[config.mk]
export PLATFORM = asap7
export DESIGN_NAME = prog_ctr_ras
export DESIGN_NICKNAME = d
export VERILOG_FILES = /design/src/rtl/prog_ctr_ras.sv
export SDC_FILE = /design/constraint.sdc
export NUM_CORES = 1
export LEC_CHECK = 0
export BUFFER_PORTS_ARGS = -buffer_cell BUFx3_ASAP7_75t_R
export CAP_MARGIN = 20
export CORE_UTILIZATION = 35
export CORNER = TC
export DETAILED_ROUTE_END_ITERATION = 7
export PLACE_DENSITY_LB_ADDON = 0.25
export SLEW_MARGIN = 20
export SYNTH_ARGS = -nofsm -noshare
export SYNTH_HDL_FRONTEND = slang
export SYNTH_SLANG_ARGS = --single-unit
[constraint.sdc]
# times in ps, capacitances in fF
create_clock -name i_clk -period 500 [get_ports i_clk]
set_input_delay 100 -clock i_clk [delete_from_list [all_inputs] [get_ports i_clk]]
set_output_delay 100 -clock i_clk [all_outputs]
set_load 5 [all_outputs]
[src/rtl/prog_ctr_ras.sv]
// Fetch-stage program counter with conditional redirects, a hardware return-address stack,
// and an IDLE/RUN/HALT/FAULT run-control FSM.
module prog_ctr_ras #(
  parameter int unsigned           PC_W       = 10,
  parameter logic [PC_W-1:0]       START_ADDR = '0,
  parameter int unsigned           OFF_W      = 8,
  parameter int unsigned           RAS_DEPTH  = 4,
  localparam int unsigned          CNT_W      = $clog2(RAS_DEPTH + 1)
) (
  input  logic             i_clk,
  input  logic             i_init,
  input  logic             i_bgn,
  input  logic             i_ack,
  input  logic             i_stall,
  input  logic             i_jmp_en,
  input  logic             i_cond,
  input  logic [1:0]       i_jmp_mode,
  input  logic [PC_W-1:0]  i_target,
  input  logic [OFF_W-1:0] i_offset,
  output logic [PC_W-1:0]  o_pgm_ctr,
  output logic [1:0]       o_state,
  output logic [CNT_W-1:0] o_ras_cnt,
  output logic             o_ras_full,
  output logic             o_ras_empty
);

  localparam int unsigned IDX_W = (RAS_DEPTH > 1) ? $clog2(RAS_DEPTH) : 1;

  typedef enum logic [1:0] {
    StIdle  = 2'b00,
    StRun   = 2'b01,
    StHalt  = 2'b10,
    StFault = 2'b11
  } state_e;

  state_e           r_state;
  logic [PC_W-1:0]  r_pc;
  logic [CNT_W-1:0] r_cnt;
  logic [PC_W-1:0]  r_ras [RAS_DEPTH];

  logic             w_full;
  logic             w_empty;
  logic             w_taken;
  logic             w_push;
  logic [IDX_W-1:0] w_push_idx;
  logic [IDX_W-1:0] w_pop_idx;
  logic [PC_W-1:0]  w_pc_inc;
  logic [PC_W-1:0]  w_off_ext;
  logic [PC_W-1:0]  w_top;

  always_comb begin
    w_full     = (r_cnt == CNT_W'(RAS_DEPTH));
    w_empty    = (r_cnt == '0);
    w_taken    = i_jmp_en & i_cond;
    w_pc_inc   = r_pc + PC_W'(1);
    w_off_ext  = PC_W'(signed'(i_offset));
    w_push_idx = IDX_W'(r_cnt);
    w_pop_idx  = IDX_W'(r_cnt - CNT_W'(1));
    w_top      = r_ras[w_pop_idx];
    w_push     = (r_state == StRun) & ~i_ack & ~i_stall & w_taken &
                 (i_jmp_mode == 2'b10) & ~w_full;
  end

  // Stack storage needs no reset: entries above r_cnt are never read.
  always_ff @(posedge i_clk) begin
    if (w_push) begin
      r_ras[w_push_idx] <= w_pc_inc;
    end
  end

  always_ff @(posedge i_clk or negedge i_init) begin
    if (!i_init) begin
      r_state <= StIdle;
      r_pc    <= START_ADDR;
      r_cnt   <= '0;
    end else begin
      unique case (r_state)
        StIdle: begin
          if (i_bgn) begin
            r_state <= StRun;
            r_pc    <= START_ADDR;
          end
        end
        StRun: begin
          if (i_ack) begin
            r_state <= StHalt;
          end else if (!i_stall) begin
            if (w_taken) begin
              unique case (i_jmp_mode)
                2'b00: r_pc <= i_target;
                2'b01: r_pc <= r_pc + w_off_ext;
                2'b10: begin
                  // Overflowing call leaves PC on the call for debug.
                  if (w_full) begin
                    r_state <= StFault;
                  end else begin
                    r_pc  <= i_target;
                    r_cnt <= r_cnt + CNT_W'(1);
                  end
                end
                default: begin
                  if (w_empty) begin
                    r_state <= StFault;
                  end else begin
                    r_pc  <= w_top;
                    r_cnt <= r_cnt - CNT_W'(1);
                  end
                end
              endcase
            end else begin
              r_pc <= w_pc_inc;
            end
          end
        end
        default: begin
          if (i_bgn) begin
            r_state <= StRun;
            r_pc    <= START_ADDR;
            r_cnt   <= '0;
          end
        end
      endcase
    end
  end

  assign o_pgm_ctr   = r_pc;
  assign o_state     = r_state;
  assign o_ras_cnt   = r_cnt;
  assign o_ras_full  = w_full;
  assign o_ras_empty = w_empty;

endmodule

== Word-level counts from Yosys, hierarchy flattened ==
Memories as Yosys holds them, arrays and structs flattened.
Cells that the tools add are included.

* Bits in registers: 15
* Bits in latches: 0
* Bits in writable memories: 40
* Bits in read-only memories: 0
* Output and inout port bits: 17
* Word-level logic and storage cells: 69
* Memories: 1

* $add $sub $neg: 4
* Multiply operators: 0
* Div/mod/pow operators: 0
* Order comparisons: 0
* Equal/unequal tests: 17
* Shifts and indexed selects: 0
* Muxes and demuxes: 26
* Bitwise operators: 10
* Reductions and logical operators: 8

{| class="wikitable"
|+ Memories
! memory !! words !! width !! rd ports !! clocked after memory_dff !! wr ports !! RTL line !! source
|-
| r_ras || 4 || 10 || 1 || 0 || 1 || 39 || <nowiki>logic [PC_W-1:0] r_ras [RAS_DEPTH];</nowiki>
|}

{| class="wikitable"
|+ Operators by type and width
! cell !! number
|-
| $mux 10 || 7
|-
| $pmux 10 s3 || 1
|-
| $mux 3 || 6
|-
| $mux 2 || 7
|-
| $ne 3x3->1 const B || 4
|-
| $pmux 3 s2 || 2
|-
| $add 10x1->10 const B || 1
|-
| $add 10x10->10 || 1
|-
| $ne 2x2->1 const B || 4
|-
| $ne 4x4->1 const B || 2
|-
| $reduce_and 8->1 || 1
|-
| $and 1x1->1 || 6
|-
| $ne 6x3->1 const B || 1
|-
| $reduce_and 6->1 || 1
|-
| $reduce_and 5->1 || 1
|-
| $eq 2x1->1 const B || 2
|-
| $logic_not 2->1 || 2
|-
| $ne 4x3->1 const B || 1
|-
| $not 1->1 || 4
|-
| $pmux 2 s2 || 1
|-
| $add 3x1->3 const B || 1
|-
| $eq 3x3->1 const B || 1
|-
| $logic_not 3->1 || 1
|-
| $ne 3x2->1 const B || 1
|-
| 5 further kinds || 6
|}

== Depth between registers and ports, before layout ==
Gate-level depths: netlist (run 1).

* Word-level depth: 8
* Mapped depth: 10
* Gate-level depth less buffers: 9

== Least setup slack after synthesis (run 1) ==
OpenSTA, ideal clock, no wires.

* Kind: register to register
* Start: register r_pc[0], in the netlist o_pgm_ctr[0]
* End: register r_pc[8], in the netlist o_pgm_ctr[8]
* Setup time: 8.6 ps
* Arrival time: 365.4 ps
* Path slack: 125.9 ps
* Cell stages (with the launch flop): 11
* Buffers on the path: 1
* Clock period less this slack: 374.1 ps
* Cell sequence: DFFASRHQNx1 -> BUFx6f -> INVx1 -> AND2x2 -> FAx1 -> MAJx2 -> AO21x1 -> AO32x1 -> AO32x1 -> OA21x2 -> AO221x1

* Word-level cells in the longest chain between the ends: 6
* Elaborated cells on any way between the ends: 7
* Those cells by class: add/sub: 2; mux: 5

{| class="wikitable"
|+ RTL lines
! item !! RTL line !! source
|-
| start, declared || 37 || <nowiki>logic [PC_W-1:0] r_pc;</nowiki>
|-
| start signal, assigned || 90 || <nowiki>2'b00: r_pc <= i_target;</nowiki>
|-
| start signal, assigned || 91 || <nowiki>2'b01: r_pc <= r_pc + w_off_ext;</nowiki>
|-
| start signal, assigned || 97 || <nowiki>r_pc <= i_target;</nowiki>
|-
| $add 10x10->10 || 91 ||
|-
| $pmux 10 s3 || 89 || <nowiki>unique case (i_jmp_mode)</nowiki>
|-
| $mux 10 * || 88 || <nowiki>if (w_taken) begin</nowiki>
|-
| $mux 10 * || 87 || <nowiki>end else if (!i_stall) begin</nowiki>
|-
| $mux 10 * || 85 || <nowiki>if (i_ack) begin</nowiki>
|-
| $mux 10 * || -- ||
|}

Mark *: on every way between the ends. The rest lies on a longest branch, timed or not. The select of a mux whose other input is x is not followed.
A chain may end at the register's enable or synchronous reset.

== Worst setup path in the final report (run 1) ==
* Start: register r_cnt[1], in the netlist o_ras_cnt[1]
* End: output port o_ras_cnt[1]

{| class="wikitable"
|+ RTL lines
! item !! RTL line !! source
|-
| start, declared || 38 || <nowiki>logic [CNT_W-1:0] r_cnt;</nowiki>
|-
| start signal, assigned || 98 || <nowiki>r_cnt <= r_cnt + CNT_W'(1);</nowiki>
|-
| start signal, assigned || 106 || <nowiki>r_cnt <= r_cnt - CNT_W'(1);</nowiki>
|-
| end, declared || 22 || <nowiki>output logic [CNT_W-1:0] o_ras_cnt,</nowiki>
|}

No word-level cell between the ends.

==> flow_summary.ini, run 1 <==
[grt]
grt_use_total_pct = 7.11
grt_pass1_wl_mm = 1.88
grt_max_degree = 41
grt-ovfl-total = 0
first_global_vias = 3566

[routing]
routed_wl_mm = 1.20
drt-vias-per-instance = 7.02
wl_per_cell_um = 2.13
vias = 3951
drtIter0Drc = 162
first_pass_iters = 4
ant_nets = 0
route.detailed.drc = 0

[timing]
worst_clock_skew_ps = 5.35
period_minus_slack_ps = 438
fin_crit_sh_pct = 87.7
hold_violations = 0
setup_tns_ps = 0
worst_pin_slew_ps = 158
clock.fmax_mhz = 2280
drv_slew = 0
setup_viol = 0
setup_slack_ps = 61.5
slew-limit-headroom_pct = 50.6
rsz0062_at_grt = no

[cts]
tritoncts = done
clk_pin_slew_worst_paths_ps = 33
root_buffer = BUFx4
insertion_delay_ps = 61
ctsLongestPathBuffers = 2
cts_resized = 0
postCtsHoldBufs = 0
cts.sinks = 55
cts_made_buffers = 5
postCtsSetupBuffers = 0
htreeDepth = 2

[die]
core_area_um2 = 149
io_pins = 44
dieArea_um2 = 205
fp-row-count = 45
die_h_um = 14.3
die_x_um = 14.3
initial_core_util_pct = 35.6

[synthesis]
synthTopCellsByArea = DFFHQNx1 22%, DFFASRHQNx1 11%, AO21x1 9.6%
ys_seq_area_share_pct = 32.7
synthCells = 428
syn_area_um2 = 53.0
yosys_register_bits = 55
synth_top_area_share_pct = 22.0
yosysWarnings = 1
yosysUniqueCellTypes = 38
synth_area_per_cell_um2 = 0.124
yosys.area.top_type = DFFHQNx1

[setup_path]
r2r-end = o_pgm_ctr[8]$_DFFE_PN0P_
cp-start-kind = register
required_ps = 400
r2r-start = o_pgm_ctr[0]$_DFFE_PN0P_
crit_path_end_kind = primary output
cp.arrival_ps = 338
path_max_fanout = 40
rrSetupSlack_ps = 94
criticalPathCategory = reg -> out
worstRegToRegCells = 9

[run_status]
status = finished, final reports clean

[final_layout]
area_growth_pct = 11.7
final_cells = 563
antenna_cells = 0
nNetsFinal = 500
final_core_util_pct = 39.7
drive_above_1_share_pct = 34.9

[placement]
dp_slack_ps = 101
port-buffer-count = 43
dp_hpwl_um = 900
place_inst = 555
gp_congestion = 0.578

[flow_run]
maxCapViolCount = 0

[worst_hold_path]
hp-class = in -> async

[pwr]
worst_ir_drop_vdd_uv = 1440
p_per_area_mw_per_mm2 = 8330
power_leakage_nw = 52.9
## layer usage
metal	vias up	wire, um	GRT usage (%)	part of all wire [%]
M7	-	0	0	0
M6	0	0	0	0
M5	0	24	1.53	2.0
M4	25	84	1.66	7.0
M3	180	604	14.8	50
M2	2211	487	16.3	41
M1	1535	-	-	-
## area by class of cell
cell class | instances | area, um2
tie cells | 15 | 0.656
clock buffers | 5 | 0.510
flip-flops and latches | 55 | 17.4
repair buffers | 46 | 4.02
multi-input cells | 307 | 31.9
fillers | 788 | 89.8
clock inverters | 3 | 0.292
well taps | 90 | 2.62
inverters | 42 | 1.84
## Yosys cell counts (all sizes together)
master,number
OA22,1
FA,1
OR2,15
AND2,24
AOI21,2
OAI22,1
AOI221,1
AO32,8
OR4,1
NAND2,43
NOR2,25
TIEHI,1
OA21,25
AO22,4
AO221,7
OR5,5
AOI22,1
DFFHQN,40
AO21,58
AND3,9
DFFASRHQN,15
OA211,17
BUF,23
AND4,2
INV,42
AO211,1
NOR3,1
OAI21,12
XOR2,4
OA222,1
MAJ,3
OR3,14
AOI211,1
XNOR2,20
## power by group
group | total [W] | internal, W | switching [W]
logic | 0.000239 | 0.000114 | 0.000125
registers | 0.000186 | 0.000157 | 0.0000290
clock network | 0.0000678 | 0.0000220 | 0.0000458
## registers in the layout, indices dropped and copies added, names as in the netlist
register,flops
r_ras,40
o_state,2
o_pgm_ctr,10
o_ras_cnt,3
## cell usage in the layout (no fill, tap or decap), types with 2 or more instances in the layout
cell and instances:
OA21x2 25, OAI21x1 12, AND3x1 9, AO221x1 7, OR5x1 5, DFFHQNx1 40, OR2x2 15, AO22x1 4
BUFx4 5, INVx1 42, AOI21x1 2, NOR2x1 25, AND2x2 24, XNOR2x2 19, AND4x1 2, AO32x1 8
XOR2x2 4, TIEHIx1 15, BUFx3 46, AO21x1 58, MAJx2 3, DFFASRHQNx1 15, NAND2x1 42, OA211x2 17
OR3x1 14
## critical path: stages, from the launching register on
cell,delay [ps]
DFFASRHQNx1,73
BUFx3,60
INVx1,81
BUFx3,47
## how the worst max path moves through the flow
| stage | slack [ps] | end | startpoint | cells past startpoint |
|---|---|---|---|---|
| after floorplan | 126 | o_pgm_ctr[8]$_DFFE_PN0P_ | o_pgm_ctr[0]$_DFFE_PN0P_ | 10 |
| after global placement | 103 | o_pgm_ctr[8]$_DFFE_PN0P_ | o_pgm_ctr[0]$_DFFE_PN0P_ | 9 |
| after detailed placement | 101 | o_pgm_ctr[8]$_DFFE_PN0P_ | o_pgm_ctr[0]$_DFFE_PN0P_ | 9 |
| after CTS | 68 | o_ras_cnt[1] | o_ras_cnt[1]$_DFFE_PN0P_ | 3 |
| after global routing | 56 | o_ras_cnt[1] | o_ras_cnt[1]$_DFFE_PN0P_ | 3 |
| final | 62 | o_ras_cnt[1] | o_ras_cnt[1]$_DFFE_PN0P_ | 3 |
## cells by family after synthesis
family          count (synthesis)  share of synthesized area (%)
simple gates                  139                           23.5
fa+ha+maj                       4                           1.13
buf+inv                        65                           7.02
other cells                     1                         0.0825
xor+xnor                       24                           7.29
flops                          55                           32.7
compound gates                140                           28.2
## metrics by stage
stage	power (W)	hold slack (ps)	area [um2]
final	0.000493	30.6	59.2
after global routing	0.000511	29.0	59.2
after CTS	0.000495	30.9	59.2
after detailed placement	0.000429	57.0	58.4
after global placement	0.000429	57.9	58.4
after floorplan	0.000386	55.0	53.6
Power figures use the tool's default switching activity.
==> run 2, diff against run 1 <==
--- a/config.mk
+++ b/config.mk
@@ -7,9 +7,11 @@
 export LEC_CHECK = 0
 export BUFFER_PORTS_ARGS = -buffer_cell BUFx3_ASAP7_75t_R
 export CAP_MARGIN = 20
+export CORE_ASPECT_RATIO = 0.7
 export CORE_UTILIZATION = 35
 export CORNER = TC
 export DETAILED_ROUTE_END_ITERATION = 7
+export MAX_ROUTING_LAYER = M5
 export PLACE_DENSITY_LB_ADDON = 0.25
 export SLEW_MARGIN = 20
 export SYNTH_ARGS = -nofsm -noshare
==> constraint.sdc (replaced) <==
# times in ps, capacitances in fF
create_clock -name i_clk -period 465 [get_ports i_clk]
set_input_delay 93 -clock i_clk [delete_from_list [all_inputs] [get_ports i_clk]]
set_output_delay 93 -clock i_clk [all_outputs]
set_load 5 [all_outputs]
==> flow_summary.ini, run 2 (synthesized netlist as in run 1, its figures left out) <==
[run_status]
status = finished, final reports clean

[timing]
drv_slew = 0
setup_viol = 0
worst_clock_skew_ps = 4.31
rsz0062_at_grt = no
fin_crit_sh_pct = 85.4
clock.fmax_mhz = 2520
worst_pin_slew_ps = 156
setup_tns_ps = 0
slew-limit-headroom_pct = 51.3
hold_violations = 0
period_minus_slack_ps = 397

[final_layout]
antenna_cells = 0
nNetsFinal = 500
drive_above_1_share_pct = 34.9
regMostFlops = r_ras
area_growth_pct = 11.8
largest_reg_flops = 40
final_common_cell = AO21x1
layout_common_cells = 58 x AO21x1, 46 x BUFx3, 42 x INVx1, 42 x NAND2x1, 40 x DFFHQNx1
final_core_util_pct = 40.5

[routing]
wl_m2_um = 587
route.m3.wl_um = 518
first_pass_iters = 4
wl_per_cell_um = 2.24
ant_nets = 0
drtIter0Drc = 120
vias = 4007
routed_wl_mm = 1.22
route.detailed.drc = 0
wl_m4_um = 94
drt-vias-per-instance = 7.33

[placement]
gp_congestion = 0.628
port-buffer-count = 43
dp_hpwl_um = 938

[cts]
postCtsSetupBuffers = 0
clk_pin_slew_worst_paths_ps = 33
tritoncts = done
insertion_delay_ps = 61
ctsLongestPathBuffers = 2
htreeDepth = 2
postCtsHoldBufs = 0
root_buffer = BUFx4
cts_made_buffers = 5
cts.sinks = 55
cts_resized = 0

[grt]
first_global_vias = 3591
grt-ovfl-total = 0
grt_use_total_pct = 9.32
grt_pass1_wl_mm = 1.87
grt_max_degree = 40

[setup_path]
rrSetupSlack_ps = 68
cp.arrival_ps = 455
crit_path_max_incr_delay_ps = 95
slowest_stage = DFFASRHQNx1
required_ps = 523
worstRegToRegCells = 9
cp-start-kind = register
cp_cell_sequence = INVx1 -> AND2x2 -> FAx1 -> MAJx2 -> AO21x1 -> AO32x1 -> AO32x1 -> OA21x2 -> AO221x1
cp.buffers_inverters = 1
crit_path_end_kind = register
criticalPathCategory = reg -> reg
cp_top_family = compound AO/OA/AOI/OAI gates
cpMostUsedCell = AO32x1
r2r-end = o_pgm_ctr[8]$_DFFE_PN0P_
r2r-start = o_pgm_ctr[0]$_DFFE_PN0P_
path_max_fanout = 10

[die]
initial_core_util_pct = 36.3
die_h_um = 12.3
io_pins = 44
core_area_um2 = 146
die_x_um = 16.7
dieArea_um2 = 205
fp-row-count = 37

[worst_hold_path]
hp-class = in -> async

[pwr]
power_leakage_nw = 53.5
worst_ir_drop_vdd_uv = 2350
p_per_area_mw_per_mm2 = 9300

[flow_run]
maxCapViolCount = 0
run 2: layout make-up:
class                   instances  area [um2]
clock buffers                   6       0.948
clock inverters                 2       0.394
fillers                       727        86.9
inverters                      42        1.84
multi-input cells             307        31.9
flip-flops and latches         55        17.4
well taps                      74        2.16
tie cells                      15       0.656
repair buffers                 46        4.02
run 2: worst max-delay path by stage:
stage | start | end | slack (ps) | depth (start not counted)
floorplan | o_pgm_ctr[0]$_DFFE_PN0P_ | o_pgm_ctr[8]$_DFFE_PN0P_ | 91 | 10
global placement | o_pgm_ctr[0]$_DFFE_PN0P_ | o_pgm_ctr[8]$_DFFE_PN0P_ | 78 | 9
detailed placement | o_pgm_ctr[0]$_DFFE_PN0P_ | o_pgm_ctr[8]$_DFFE_PN0P_ | 74 | 9
CTS | o_pgm_ctr[0]$_DFFE_PN0P_ | o_pgm_ctr[8]$_DFFE_PN0P_ | 70 | 9
global route | o_pgm_ctr[0]$_DFFE_PN0P_ | o_pgm_ctr[8]$_DFFE_PN0P_ | 58 | 9
finish | o_pgm_ctr[0]$_DFFE_PN0P_ | o_pgm_ctr[8]$_DFFE_PN0P_ | 68 | 9
run 2: metal layers:
metal	track usage [%]	share of wire, %
M6	-	0
M5	0.890	1.8
M4	1.88	7.7
M2	19.5	48
M3	12.6	42
M7	-	0
run 2: report_power, final:
part	leakage, nW	internal (W)	switching [W]
combinational	41.0	0.000123	0.000135
clock	1.53	0.0000436	0.0000501
sequential	10.9	0.000168	0.0000308
run 2: metrics by stage:
stage	hold slack [ps]	cells	setup WS, ps	total power [W]	cell area, um2
final	25.3	547	67.8	0.000551	59.3
after global routing	23.8	547	57.7	0.000570	59.3
after CTS	25.5	547	69.7	0.000552	59.3
after detailed placement	58.5	539	73.5	0.000462	57.9
after global placement	57.4	539	78.0	0.000461	57.9
after floorplan	55.0	442	90.9	0.000415	53.6
==> run 3, diff against run 2 <==
--- a/config.mk
+++ b/config.mk
@@ -8,6 +8,7 @@
 export BUFFER_PORTS_ARGS = -buffer_cell BUFx3_ASAP7_75t_R
 export CAP_MARGIN = 20
 export CORE_ASPECT_RATIO = 0.7
+export CORE_MARGIN = 1.5
 export CORE_UTILIZATION = 35
 export CORNER = TC
 export DETAILED_ROUTE_END_ITERATION = 7
==> constraint.sdc (replaced) <==
# times in ps, capacitances in fF
create_clock -name i_clk -period 450 [get_ports i_clk]
set_input_delay 90 -clock i_clk [delete_from_list [all_inputs] [get_ports i_clk]]
set_output_delay 90 -clock i_clk [all_outputs]
set_load 5 [all_outputs]
==> flow_summary.ini, run 3 (synthesized netlist as in run 1, its figures left out) <==
[grt]
first_global_vias = 3565
grt-ovfl-total = 0
grt_max_degree = 40
grt_use_total_pct = 8.06
grt_pass1_wl_mm = 1.89

[cts]
insertion_delay_ps = 61
root_buffer = BUFx4
ctsLongestPathBuffers = 2
htreeDepth = 2
clk_pin_slew_worst_paths_ps = 33
tritoncts = done
postCtsHoldBufs = 0
postCtsSetupBuffers = 0
cts_made_buffers = 5
cts_resized = 0
cts.sinks = 55

[placement]
port-buffer-count = 43
postPlaceCellArea_um2 = 57.9
dp_hpwl_um = 955
gp_congestion = 0.603

[setup_path]
cp_cell_sequence = INVx1 -> AND2x2 -> FAx1 -> MAJx2 -> AO21x1 -> AO32x1 -> AO32x1 -> OA21x2 -> AO221x1
criticalPathCategory = reg -> reg
required_ps = 509
rrSetupSlack_ps = 53
critPathLaunch = o_pgm_ctr[0]$_DFFE_PN0P_
worstRegToRegCells = 9
crit_path_end = o_pgm_ctr[8]$_DFFE_PN0P_
cpMostUsedCell = AO32x1
slowest_stage = DFFASRHQNx1
r2r-start = o_pgm_ctr[0]$_DFFE_PN0P_
r2r-end = o_pgm_ctr[8]$_DFFE_PN0P_
path_max_fanout = 10
crit_path_max_incr_delay_ps = 95
cp.arrival_ps = 455
crit_path_end_kind = register
cp-start-kind = register

[timing]
setup_tns_ps = 0
period_minus_slack_ps = 397
slew-limit-headroom_pct = 49.0
drv_slew = 0
fin_crit_sh_pct = 88.2
hold_violations = 0
clock.fmax_mhz = 2520
worst_clock_skew_ps = 4.55
setup_viol = 0
rsz0062_at_grt = no
worst_pin_slew_ps = 163

[routing]
first_pass_iters = 4
route.m3.wl_um = 527
route.detailed.drc = 0
routed_wl_mm = 1.24
drtIter0Drc = 128
wl_m2_um = 574
wl_per_cell_um = 2.27
wl_m4_um = 109
ant_nets = 0
drt-vias-per-instance = 7.41
vias = 4055

[die]
fp-row-count = 37
core_area_um2 = 147
io_pins = 44
die_x_um = 17.7
dieArea_um2 = 235
initial_core_util_pct = 36.1
die_h_um = 13.3

[worst_hold_path]
hp-class = in -> async

[pwr]
power_leakage_nw = 52.9
worst_ir_drop_vdd_uv = 2200
p_per_area_mw_per_mm2 = 9310
finalPower_w = 0.000549

[final_layout]
nNetsFinal = 500
n_fill_cell = 720
area_growth_pct = 11.2
largest_reg_flops = 40
final_common_cell = AO21x1
drive_above_1_share_pct = 34.9
stdcell_area_um2 = 58.9
antenna_cells = 0
layout_common_cells = 58 x AO21x1, 46 x BUFx3, 42 x INVx1, 42 x NAND2x1, 40 x DFFHQNx1
regMostFlops = r_ras

[run_status]
status = finished, final reports clean

[flow_run]
maxCapViolCount = 0
-- run 3: changes by cell type in the layout (fill, tap and decap cells not counted), sizes merged --
cell	before	now
BUF	52	51
INV	43	44
-- run 3: final cells by class --
type	instances	area, um2	area share [%]
flip-flops and latches	55	17.4	29.4
inverters	42	1.84	3.12
well taps	74	2.16	3.66
clock inverters	3	0.496	0.841
multi-input cells	307	31.9	54.1
repair buffers	46	4.02	6.83
tie cells	15	0.656	1.11
clock buffers	5	0.510	0.866
-- run 3: through the flow --
step	worst slack, ps	instances	utilization [%]	hold WS (ps)
floorplan	75.9	442	-	55.0
global placement	64.8	539	39.5	57.5
detailed placement	54.8	539	39.5	57.8
CTS	52.7	547	40.2	21.8
global route	40.2	547	40.2	20.2
finish	53.0	547	40.2	21.2
-- run 3: report_power, final --
group | total [W] | switching [W] | internal [W]
clock network | 0.0000759 | 0.0000515 | 0.0000244
logic | 0.000268 | 0.000140 | 0.000127
registers | 0.000205 | 0.0000312 | 0.000174
total | 0.000549 | 0.000223 | 0.000326
-- run 3: worst min-delay path by stage --
stage                                 startpoint                endpoint  slack [ps]  depth (start not counted)
final                                     i_init  o_state[0]$_DFFE_PN0P_          21                          1
after global routing                      i_init  o_state[1]$_DFFE_PN0P_          20                          1
after CTS                                 i_init  o_state[0]$_DFFE_PN0P_          22                          1
after detailed placement  o_state[0]$_DFFE_PN0P_  o_state[0]$_DFFE_PN0P_          58                          1
after global placement    o_state[0]$_DFFE_PN0P_  o_state[0]$_DFFE_PN0P_          58                          1
after floorplan           o_state[0]$_DFFE_PN0P_  o_state[0]$_DFFE_PN0P_          55                          1
-- run 3: per-layer routing --
metal,up-vias,track usage [%],part of all wire (%)
M7,-,-,0
M6,0,-,0
M5,0,1.10,2.4
M4,30,2.04,8.8
M3,200,10.9,42
M2,2290,16.2,46
M1,1535,-,-
-- run 3: worst max-delay path: cells and delay by family (launching register included) --
family | cells | cell delay (ps)
adder cells (fa/ha/maj) | 2 | 65
AND/OR/NAND/NOR | 1 | 29
flip-flops | 1 | 95
AO/OA/AOI/OAI | 5 | 163
buffers and inverters | 1 | 40
